$ cat src/rtl/pipe_pkg.sv
// Shared widths and the buffer entry layout for the address pipeline stages.
// ADDRESS_WIDTH / ID_WIDTH may be supplied as defines; otherwise 8 / 4 bits are used.
`ifndef ADDRESS_WIDTH
`define ADDRESS_WIDTH 8
`endif
`ifndef ID_WIDTH
`define ID_WIDTH 4
`endif

package pipe_pkg;
  localparam int ADDR_W = `ADDRESS_WIDTH;
  localparam int ID_W   = `ID_WIDTH;

  typedef struct packed {
    logic [ADDR_W-1:0] addr;
    logic [ID_W-1:0]   id;
    logic              vld;
  } pipe_entry_t;
endpackage

$ cat src/rtl/pipeline_stage_buf.sv
// DEPTH-entry beat store: one write port, parallel ID-match invalidate, async read mux.
// A write to a slot takes priority over a kill of that slot in the same cycle.
module pipeline_stage_buf
  import pipe_pkg::*;
#(
  parameter  int DEPTH = 4,
  localparam int PTR_W = $clog2(DEPTH)
) (
  input  logic             clk,
  input  logic             reset_n,
  input  logic             wr_en_i,
  input  logic [PTR_W-1:0] wr_ptr_i,
  input  pipe_entry_t      wr_entry_i,
  input  logic             kill_en_i,
  input  logic [ID_W-1:0]  kill_id_i,
  input  logic [PTR_W-1:0] rd_ptr_i,
  output pipe_entry_t      rd_entry_o
);

  pipe_entry_t mem_q [DEPTH];

  always_ff @(posedge clk or negedge reset_n) begin
    if (!reset_n) begin
      for (int i = 0; i < DEPTH; i++) mem_q[i] <= '0;
    end else begin
      for (int i = 0; i < DEPTH; i++) begin
        if (wr_en_i && wr_ptr_i == PTR_W'(i))
          mem_q[i] <= wr_entry_i;
        else if (kill_en_i && mem_q[i].vld && mem_q[i].id == kill_id_i)
          mem_q[i].vld <= 1'b0;
      end
    end
  end

  assign rd_entry_o = mem_q[rd_ptr_i];

endmodule

$ cat src/rtl/pipeline_stage_fifo.sv
// Address pipeline stage: circular skid buffer adding stage_offset, flush-by-ID, 1-cycle latency.
// out_stall asserts at DEPTH-1 entries; PIPE_STAGE_FLUSH_STALL_EN also stalls/inhibits pop around a flush.
module pipeline_stage_fifo
  import pipe_pkg::*;
#(
  parameter int ADDR_W = pipe_pkg::ADDR_W,
  parameter int ID_W   = pipe_pkg::ID_W,
  parameter int DEPTH  = 4,
  parameter int CNT_W  = $clog2(DEPTH+1)
) (
  input  logic              clk,
  input  logic              reset_n,
  input  logic [ADDR_W-1:0] stage_offset,
  input  logic [ADDR_W-1:0] in_address,
  input  logic [ID_W-1:0]   in_id,
  input  logic              in_valid,
  output logic              out_stall,
  input  logic              in_flush,
  input  logic [ID_W-1:0]   in_flush_id,
  output logic [ADDR_W-1:0] out_address,
  output logic [ID_W-1:0]   out_id,
  output logic              out_valid,
  output logic              out_flush,
  output logic [ID_W-1:0]   out_flush_id,
  input  logic              in_stall,
  output logic              overflow_err,
  output logic [CNT_W-1:0]  occupancy
);

  localparam int PTR_W = $clog2(DEPTH);

  logic [PTR_W-1:0] wr_ptr_q, wr_ptr_d, rd_ptr_q, rd_ptr_d;
  logic [CNT_W-1:0] count_q, count_d;
  logic             flush_q;
  logic [ID_W-1:0]  flush_id_q;
  logic             overflow_q;

  pipe_entry_t head, wr_entry;
  logic        not_empty, full, pop_ok, pop, reclaim, advance, push, drop;

  pipeline_stage_buf #(.DEPTH(DEPTH)) u_buf (
    .clk        (clk),
    .reset_n    (reset_n),
    .wr_en_i    (push),
    .wr_ptr_i   (wr_ptr_q),
    .wr_entry_i (wr_entry),
    .kill_en_i  (in_flush),
    .kill_id_i  (in_flush_id),
    .rd_ptr_i   (rd_ptr_q),
    .rd_entry_o (head)
  );

  assign not_empty = (count_q != '0);
  assign full      = (count_q == CNT_W'(DEPTH));

`ifdef PIPE_STAGE_FLUSH_STALL_EN
  // Holding the head during a flush lets a matching head be killed instead of escaping.
  assign pop_ok    = !in_stall && !in_flush;
  assign out_stall = (count_q >= CNT_W'(DEPTH-1)) || in_flush || flush_q;
`else
  assign pop_ok    = !in_stall;
  assign out_stall = (count_q >= CNT_W'(DEPTH-1));
`endif

  assign out_valid   = not_empty && head.vld;
  assign out_address = out_valid ? head.addr : '0;
  assign out_id      = out_valid ? head.id   : '0;

  // Killed holes at the head drain one per cycle even while downstream stalls.
  assign pop     = out_valid && pop_ok;
  assign reclaim = not_empty && !head.vld;
  assign advance = pop || reclaim;
  assign push    = in_valid && (!full || advance);
  assign drop    = in_valid && full && !advance;

  assign wr_entry.addr = in_address + stage_offset;
  assign wr_entry.id   = in_id;
  assign wr_entry.vld  = !(in_flush && (in_id == in_flush_id));

  always_comb begin
    wr_ptr_d = wr_ptr_q;
    rd_ptr_d = rd_ptr_q;
    if (push)    wr_ptr_d = wr_ptr_q + PTR_W'(1);
    if (advance) rd_ptr_d = rd_ptr_q + PTR_W'(1);
    count_d = count_q + CNT_W'(push) - CNT_W'(advance);
  end

  always_ff @(posedge clk or negedge reset_n) begin
    if (!reset_n) begin
      wr_ptr_q   <= '0;
      rd_ptr_q   <= '0;
      count_q    <= '0;
      flush_q    <= 1'b0;
      flush_id_q <= '0;
      overflow_q <= 1'b0;
    end else begin
      wr_ptr_q   <= wr_ptr_d;
      rd_ptr_q   <= rd_ptr_d;
      count_q    <= count_d;
      flush_q    <= in_flush;
      flush_id_q <= in_flush_id;
      if (drop) overflow_q <= 1'b1;
    end
  end

  assign out_flush    = flush_q;
  assign out_flush_id = flush_id_q;
  assign overflow_err = overflow_q;
  assign occupancy    = count_q;

endmodule

$ cat config.mk
export PLATFORM = asap7
export DESIGN_NAME = pipeline_stage_fifo
export DESIGN_NICKNAME = d
export VERILOG_FILES = /design/src/rtl/pipe_pkg.sv /design/src/rtl/pipeline_stage_buf.sv /design/src/rtl/pipeline_stage_fifo.sv
export SDC_FILE = /design/constraint.sdc
export NUM_CORES = 1
export LEC_CHECK = 0
export BUFFER_PORTS_ARGS = -buffer_cell BUFx3_ASAP7_75t_R
export CAP_MARGIN = 20
export CORE_MARGIN = 2
export CORE_UTILIZATION = 40
export CORNER = BC
export DETAILED_ROUTE_END_ITERATION = 8
export GPL_TIMING_DRIVEN = 0
export HOLD_SLACK_MARGIN = 3.0
export PLACE_DENSITY = 0.62
export SLEW_MARGIN = 20
export SYNTH_ARGS = -nofsm -noshare
export SYNTH_HDL_FRONTEND = slang
export SYNTH_SLANG_ARGS = --single-unit
$ cat constraint.sdc
# times in ps, capacitances in fF
create_clock -name clk -period 255 [get_ports clk]
set_input_delay 38.25 -clock clk [delete_from_list [all_inputs] [get_ports clk]]
set_output_delay 38.25 -clock clk [all_outputs]
set_load 1 [all_outputs]
# Word level (Yosys, flattened, before mapping)
# Cells that the tools add are included.
# classes
eq_ne,9
n_addsub,5
muxes,13
reduce_logical,32
order_cmp,2
bitwise,1
# op_table
op,n
13-bit binary-select mux with 2-bit select,1
13-bit two-way mux,2
4-bit == test,5
1-bit logical AND,19
8-bit adder,1
1-bit two-way mux,8
8-bit two-way mux,1
2-bit nonzero test,4
1-bit logical NOT,5
"2-bit by 1-bit adder with 2-bit output, second input constant",2
"2-bit == test, second input constant",2
4-bit two-way mux,1
3-bit by 1-bit adder with 3-bit output,1
"3-bit == test, second input constant",1
"3-bit by 2-bit >= comparator with 1-bit output, second input constant",1
"3-bit >= comparator, second input constant",1
2-bit NOT with 3-bit output,1
3-bit nonzero test,1
3-bit by 1-bit subtractor with 3-bit output,1
"2-bit by 1-bit == test with 1-bit output, second input constant",1
2-bit logical NOT,1
1-bit logical OR,2
# word_totals
input_bits,29
reg_bits,65
out_inout_bits,23

# Longest topological paths before layout
# Gate-level depths: netlist of run 1.
# depth
word_depth,11
mapped_depth,9
ltp_nobuf,8

# Cells and area by module
# A second synthesis of run 1 with hierarchy kept.
# unflattened
cells_unflattened,408
hier_area_um2,57.256
# modules_own_cells
module,cells_per_inst,seq_area_each_um2,n_inst,area_each_um2
pipeline_stage_buf,296,19.712,1,41.815
pipeline_stage_fifo,112,4.928,1,15.440

# Worst setup path after synthesis of run 1
# Ideal clock, no wire load.
# synth_timing
path_kind,register to register
startpoint,reg rd_ptr_q[0]
endpoint,reg count_q[2] (netlist: occupancy[2])
path_slack_ps,29.7
stages_incl_launch_ff,9
setup_time_ps,14.7
arrival_time_ps,210.6
cell_sequence,DFFASRHQNx1 INVx1 AOI211x1 OA21x2 XNOR2x2 NAND2x1 FAx1 XNOR2x2 XNOR2x2
# synth_between
elab_chain_len,11
word_cells_on_any_way,13
# synth_rtl
item,line,source
from (decl),pipeline_stage_fifo.sv:32,"logic [PTR_W-1:0] wr_ptr_q, wr_ptr_d, rd_ptr_q, rd_ptr_d;"
from (signal assigned),pipeline_stage_fifo.sv:98,rd_ptr_q <= rd_ptr_d;
2-bit NOT with 3-bit output (not written as such) *,pipeline_stage_buf.sv:35,assign rd_entry_o = mem_q[rd_ptr_i];
13-bit binary-select mux with 2-bit select *,pipeline_stage_buf.sv:35,
13-bit two-way mux (not written as such) * (2 in a row),pipeline_stage_buf.sv:35,
1-bit logical AND / 1-bit logical NOT (equally long branches),"pipeline_stage_fifo.sv:65, pipeline_stage_fifo.sv:71",
1-bit logical AND (on tied branches),"pipeline_stage_fifo.sv:70, pipeline_stage_fifo.sv:71",
1-bit logical OR *,pipeline_stage_fifo.sv:72,assign advance = pop || reclaim;
1-bit logical OR,pipeline_stage_fifo.sv:73,assign push = in_valid && (!full || advance);
1-bit logical AND,pipeline_stage_fifo.sv:73,
3-bit by 1-bit adder with 3-bit output,pipeline_stage_fifo.sv:85,count_d = count_q + CNT_W'(push) - CNT_W'(advance);
3-bit by 1-bit subtractor with 3-bit output *,pipeline_stage_fifo.sv:85,
named net count_d[2],pipeline_stage_fifo.sv:33,"logic [CNT_W-1:0] count_q, count_d;"
to (signal assigned),pipeline_stage_fifo.sv:99,count_q <= count_d;
to (decl),pipeline_stage_fifo.sv:33,
# The timed path passes the listed nets; every way through them passes the cells marked *. The select of a mux whose other input is x is not followed.
# A chain may end at the register's enable or synchronous reset.

# Worst setup path after layout of run 1
# layout_timing
startpoint,reg rd_ptr_q[0]
endpoint,out out_address[1]
# layout_between
elab_chain_len,6
# layout_rtl
item,line,source
2-bit NOT with 3-bit output (not written as such) *,pipeline_stage_buf.sv:35,
13-bit binary-select mux with 2-bit select *,pipeline_stage_buf.sv:35,
13-bit two-way mux (not written as such) * (2 in a row),pipeline_stage_buf.sv:35,
1-bit logical AND,pipeline_stage_fifo.sv:65,assign out_valid = not_empty && head.vld;
8-bit two-way mux *,pipeline_stage_fifo.sv:66,assign out_address = out_valid ? head.addr : '0;
to (decl),pipeline_stage_fifo.sv:20,"output logic [ADDR_W-1:0] out_address,"
# Mark *: on every way between the ends. The rest lies on a longest branch, timed or not. The select of a mux whose other input is x is not followed.

==> implementation parameters, run 1 <==
Parameter                              Value

Global routing
  Pin count of the biggest net entering global routing ... 66
  Vias in the first global route ... around 4k
  Wire length of the first global-routing pass ... ~2.2 mm
  GRT Resource Usage Total ... roughly 6.7%
  Grt total ovfl ... 0

Logic synthesis
  Cells after Synth ... between 400 and 500
  Top-area cell type share of the netlist area ... roughly two fifths
  Post-synthesis share of cell area spent on full adders, half adders and majority gates ... under 10%
  Fraction of registers with async set/reset ... between 90% and 100%
  Post-synth design cell area ... ~59 um^2
  Dominant cell type by area after synthesis ... DFFASRHQNx1_ASAP7_75t_R
  Number of different library cells in the post-synthesis netlist ... 34
  Simple-gate share of the synthesized area ... approximately 16%
  Post-synth top flop ... DFFASRHQNx1_ASAP7_75t_R
  Parity-gate share of the synthesized area counting xor and xnor cells ... 8.91%
  Synthesized area per cell ... ~0.14 um^2
  FF+latch count, synth ... between 60 and 70
  Count of yosys warnings during synthesis ... 1
  Main area contributors after synthesis ... DFFASRHQNx1_ASAP7_75t_R, OA21x2_ASAP7_75t_R, OA211x2_ASAP7_75t_R, XOR2x2_ASAP7_75t_R, INVx1_ASAP7_75t_R
  Proportion of synthesized chip area in sequential cells ... 41.5%
  Post-synthesis compound-gate area fraction ... between 20% and 30%
  Combinational family with the most area after synthesis ... compound AO/OA/AOI/OAI gates

Timing
  Fmax ... roughly 4000 MHz
  Setup repair after global routing missed its margin ... true
  Total negative setup slack ... 0 ps
  Final slew viol count ... 0
  Pin slew with the least headroom to its limit ... 181 ps
  Period minus WS final ... 250 ps
  Rel. slew slack ... 43.5%
  Final worst clock skew ... around 2.5 ps
  Final critical-path share of the clock period ... between 90 and 100%
  Min setup slack post-route ... a little under 5 ps
  Final Setup Violations ... 0
  Number of hold-slack violations in the final timing report ... 0

Clocking
  Clock Path Buffers ... 2
  Number of buffers created by CTS ... 9
  CTS H-tree lvls ... 3
  Worst skew pair latency ... around 46 ps
  Clock tree root buffer cell ... BUFx4_ASAP7_75t_R
  Clock tree from TritonCTS ... done
  Clk sinks ... 65
  Clock Pin Slew Worst Setup and Hold Paths ... around 17 ps

Worst setup path
  Type of the worst setup path ... flop to output pin
  Capturing element type of the critical path ... output pin
  Worst-path maximum fanout ... 10
  Required @ worst endpoint ... 217 ps
  Worst setup SP type ... flop
  Arrival time at the worst endpoint ... about 210 ps

Power and ir drop
  Reported leakage power ... 0.0388 uW
  Pwr per Cell Area ... 35,000 nW/um^2
  Worst vdd rail ir drop ... around 0.0064 V

Die
  Number of rows created at floorplan ... 44
  Die Area ... around 260 um^2
  Die extent in x ... about 16 um
  Starting utilization of the core area ... between 40% and 50%
  Die span in y ... between 15 and 20 um
  I/O pin cnt ... 52
  Core area ... 144 um^2

Detailed routing
  Vias ... 4,416
  Routed Antenna Nets ... 0
  Router iterations before antenna repair ... 4
  DR iter-0 viols ... ~150
  Detailed-route wire length ... roughly 1.4 mm
  Per-cell via count in the routed design ... ~6.7
  Number of design rule violations left after detail routing ... 0
  Routed wire per std cell ... between 2 and 2.5 um

Placement
  Total placed instance area ... between 60 and 70 um^2
  Worst setup timing slack at the placement stage ... 1.09 ps
  Dpl hpwl ... between 1 and 1.5 mm
  RePlAce Congestion ... ~0.57
  Port buffer count ... 50

Status
  Run status ... complete, no violations

Layout
  Area added between synthesis and finish ... 22.0%
  Nets@finish ... 596
  Layout cell share with drive strength beyond 1 ... between 30 and 40%
  Inserted Diodes ... 0
  Post-Layout Inst Area ... approximately 72 um^2

Min path
  Class of the tightest hold or removal check ... primary input to flop

Flow run
  Reported max-cap violation count ... 0
cells in the final DEF (no fill, tap or decap), drive strengths merged, types with 18 or more instances in the layout:
master / instances
NAND2: 31
XOR2: 18
TIEHI: 65
INV: 66
AO21: 27
OA211: 28
DFFASRHQN: 65
BUF: 103
AND3: 28
OR3: 25
OA21: 35
metrics by stage:
step | util [%] | std cells | total power, uW | hold slack, ps
3_5_place_dp | 48.1 | 626 | 2170 | 38.1
5_1_grt | 50.4 | 656 | 2630 | 5.07
2_1_floorplan | - | 488 | 1850 | 21.3
4_1_cts | 50.1 | 653 | 2510 | 6.11
6_report | 50.4 | 656 | 2530 | 8.18
3_3_place_gp | 48.1 | 626 | 2160 | 37.8
final cells by class:
| type | count | area (um^2) |
|---|---|---|
| Multi-Input combinational cell | 269 | 29.8 |
| Timing Repair Buffer | 64 | 5.50 |
| Clock inverter | 4 | 0.292 |
| Tap cell | 88 | 2.57 |
| Buffer | 27 | 2.58 |
| Sequential cell | 65 | 24.6 |
| Inverter | 62 | 2.77 |
| Fill cell | 829 | 71.2 |
| Clock buffer | 12 | 1.50 |
| Tie cell | 65 | 2.84 |
registers in the layout (all words and copies together), names as in the netlist:
signal,cells
occupancy,3
out_flush,1
out_flush_id,4
overflow_err,1
rd_ptr_q,2
u_buf.mem_q,52
wr_ptr_q,2
path summary, 6_finish.rpt:
path	end	cells past startpoint	startpoint	slack (ps)
min in group asynchronous	occupancy[2]$_DFF_PN0_	1	reset_n	12
max in group asynchronous	u_buf.mem_q[9]$_DFFE_PN0P_	1	reset_n	197
worst max register to register	occupancy[2]$_DFF_PN0_	10	rd_ptr_q[1]$_DFFE_PN0P_	14
worst min register to register	u_buf.mem_q[11]$_DFFE_PN0P_	1	u_buf.mem_q[11]$_DFFE_PN0P_	38
worst max-delay path	out_address[1]	5	rd_ptr_q[0]$_DFFE_PN0P_	5
worst min-delay path	out_flush_id[2]$_DFF_PN0_	2	in_flush_id[2]	8
timing repair:
action | CTS | global route
hold buffers | 9 | 0
setup endpoints to repair | 13 | 12
hold endpoints to repair | 5 | 0
pin swaps | 1 | 1
cloned | 0 | 1
setup buffers | 2 | 2
resized for setup | 7 | 9
worst max-delay path, stage by stage (launching register included):
cell and delay [ps]:
DFFASRHQNx1_ASAP7_75t_R 47, INVx1_ASAP7_75t_R 21, BUFx2_ASAP7_75t_R 29, OA211x2_ASAP7_75t_R 35, OA21x2_ASAP7_75t_R 18, BUFx3_ASAP7_75t_R 13
kinds of logic (layout without fill, tap and decap cells):
| family | Yosys count | count (layout) |
|---|---|---|
| compound gates | 124 | 124 |
| simple gates | 106 | 106 |
| buf+inv | 89 | 169 |
| flops | 65 | 65 |
| xor+xnor | 33 | 33 |
| fa+ha+maj | 6 | 6 |
| other cells | 1 | 65 |
synth_stat cells, drive strengths merged, types with 3 or more instances:
cell       instances
XNOR2             15
OA21              35
AND3              28
NOR2               5
AND2               6
BUF               27
DFFASRHQN         65
NAND2             31
OR2                5
OA211             28
OAI21             10
AO21              27
XOR2              18
AOI211             3
INV               62
AOI21             13
FA                 4
OR3               25
layer usage:
metal,vias to the layer above,GRT usage (%),wire length [um]
M1,1629,-,-
M2,2481,14.8,546
M3,279,13.4,697
M4,27,2.40,163
M5,0,1.91,39
M6,0,0,0
M7,-,0,0
power breakdown:
part           switching (uW)  internal [uW]  total, uW  leakage (uW)
Combinational             634            807       1440        0.0296
Sequential                149            645        794       0.00776
Clock                     146            153        299       0.00141
Power figures use the tool's default switching activity.
==> inputs of run 2 (changes only) <==
Settings changed: MAX_ROUTING_LAYER from default to M5.
==> run 2 against run 1 <==
  * Combinational power barely moved
  * First-iteration DRC count decreased by 1.3%
  * Sequential power barely moved
  * Critical path type unchanged
  * Largest cell class unchanged
  * Non-clock buffer count stayed put
  * Total power shrank 0.18%
  * Sequential share of layout area about the same
==> implementation parameters, run 2 (same netlist as run 1, synthesis figures left out) <==
Parameter                              Value

Clocking
  Clock tree from TritonCTS ... done
  Clock tree root buffer cell ... BUFx4_ASAP7_75t_R
  Worst skew pair latency ... approximately 47 ps
  CTS H-tree lvls ... 3
  Clock Pin Slew Worst Setup and Hold Paths ... approximately 17 ps
  Clk sinks ... 65
  Number of buffers created by CTS ... 9
  Clock Path Buffers ... 2

Timing
  Smallest hold slack ... between 8 and 9 ps
  Number of hold-slack violations in the final timing report ... 0
  Final worst clock skew ... around 2.4 ps
  Final Setup Violations ... 0
  Final critical-path share of the clock period ... between 90 and 100%
  Final slew viol count ... 0
  Rel. slew slack ... a little over two fifths
  Fmax ... 4000 MHz
  Pin slew with the least headroom to its limit ... ~180 ps
  Min setup slack post-route ... 4.71 ps
  Setup repair after global routing missed its margin ... true
  Period minus WS final ... around 250 ps

Power and ir drop
  Combinational share of power ... 56.8%
  Worst vdd rail ir drop ... ~0.0064 V
  Cell Int Power ... ~1600 uW
  Pwr per Cell Area ... between 30,000 and 40,000 nW/um^2
  Overall power consumption ... 2530 uW
  Switching part of the total ... about 37%
  P_sw ... about 900 uW
  Power share of the sequential group ... about a third
  Reported leakage power ... roughly 0.039 uW
  Clock Power Share ... approximately an eighth

Min path
  Class of the tightest hold or removal check ... primary input to flop

Detailed routing
  DR iter-0 viols ... 149
  Routed Antenna Nets ... 0
  Per-cell via count in the routed design ... 6.66
  Router iterations before antenna repair ... 4
  Detailed-route wire length ... around 1.4 mm
  Vias ... around 4.4k
  Number of design rule violations left after detail routing ... 0
  Routed wire per std cell ... about 2.2 um

Die
  Number of rows created at floorplan ... 44
  I/O pin cnt ... 52
  Starting utilization of the core area ... 41.3%
  Die extent in x ... roughly 16 um
  Die Area ... around 260 um^2
  Core area ... roughly 140 um^2
  Die span in y ... 16.2 um

Status
  Run status ... complete, no violations

Worst setup path
  Worst setup SP type ... flop
  Type of the worst setup path ... flop to output pin
  Crit path max-delay family ... buffers and inverters
  Delay contributed by the slowest stage of the critical path ... ~44 ps
  Crit path max-delay cell type ... DFFASRHQNx1_ASAP7_75t_R
  Worst-path maximum fanout ... 11
  Arrival time at the worst endpoint ... 212 ps
  Dominant cell type by count on the critical path ... BUFx3_ASAP7_75t_R
  Capturing element type of the critical path ... output pin
  Required @ worst endpoint ... roughly 220 ps
  Chain of cells forming the critical path ... BUFx6f -> BUFx4f -> BUFx3 -> OA211x2 -> OA21x2 -> BUFx3
  Count of buffering cells on the critical path with inverters included ... 4

Placement
  Worst setup timing slack at the placement stage ... 1.06 ps
  Port buffer count ... 50
  RePlAce Congestion ... 0.630
  Total placed instance area ... ~69 um^2
  Dpl hpwl ... 1.06 mm

Flow run
  Reported max-cap violation count ... 0

Layout
  Layout cell share with drive strength beyond 1 ... 39.4%
  Area added between synthesis and finish ... 21.9%
  Commonest cells after routing, fill and taps aside ... DFFASRHQNx1_ASAP7_75t_R, TIEHIx1_ASAP7_75t_R, BUFx3_ASAP7_75t_R, INVx1_ASAP7_75t_R, OA21x2_ASAP7_75t_R
  Inserted Diodes ... 0
  Nets@finish ... 596
  Post-Layout Inst Area ... 72.4 um^2
  Top reg by flops ... u_buf.mem_q
  Number of filler cells placed in the layout ... 829
  Number of flip-flops under the largest register name ... 52
  Layout Utilization ... 50.4%

Global routing
  Pin count of the biggest net entering global routing ... 66
  GRT Resource Usage Total ... a little under 9%
  Wire length of the first global-routing pass ... 2.18 mm
  Vias in the first global route ... about 4k
  Grt total ovfl ... 0
[run 2: layer usage]
metal	wire, um	up-vias	GRT usage (%)	part of all wire [%]
M7	0	-	-	0
M6	0	0	-	0
M5	34	0	1.77	2.3
M4	162	29	2.46	11
M3	707	254	13.5	49
M2	545	2459	14.7	38
M1	-	1629	-	-
[run 2: stage by stage]
stage | TNS (ps) | cells
3_5_place_dp | 0 | 626
3_3_place_gp | 0 | 626
2_1_floorplan | 0 | 488
6_report | 0 | 656
4_1_cts | 0 | 653
5_1_grt | -26.5 | 656
[run 2: cell type report]
type / instances / area (um^2) / area share, %
multi-input combinational: 269 / 29.8 / 41.1
sequential: 65 / 24.6 / 34.0
timing repair buffer: 64 / 5.47 / 7.55
tie: 65 / 2.84 / 3.93
inverter: 62 / 2.77 / 3.83
tap: 88 / 2.57 / 3.54
buffer: 27 / 2.55 / 3.52
clock buffer: 12 / 1.50 / 2.07
clock inverter: 4 / 0.292 / 0.403
[run 2: power by group through the flow]
stage	sequential, uW	clock, uW	combinational (uW)
finish	794	299	1440
global route	805	315	1500
CTS	794	302	1410
detailed placement	811	0	1360
global placement	807	0	1360
floorplan	790	0	1060
[run 2: what timing repair did]
| action | in CTS | in global routing |
|---|---|---|
| hold buffers | 9 | 0 |
| endpoints found under the setup margin | 13 | 12 |
| cloned | 0 | 1 |
| setup buffers | 2 | 2 |
| pin swaps | 1 | 1 |
| resized for setup | 7 | 7 |
| endpoints found under the hold margin | 5 | 0 |
[run 2: path summary, 6_finish.rpt]
check,depth (start not counted),to,slack (ps),from
setup / recovery,6,out_address[4],5,rd_ptr_q[1]$_DFFE_PN0P_
hold / removal,2,out_flush_id[2]$_DFF_PN0_,8,in_flush_id[2]
setup reg to reg,10,occupancy[2]$_DFF_PN0_,14,rd_ptr_q[1]$_DFFE_PN0P_
hold reg to reg,1,u_buf.mem_q[11]$_DFFE_PN0P_,38,u_buf.mem_q[11]$_DFFE_PN0P_
max in group asynchronous,1,u_buf.mem_q[9]$_DFFE_PN0P_,201,reset_n
min in group asynchronous,1,occupancy[0]$_DFF_PN0_,8,reset_n
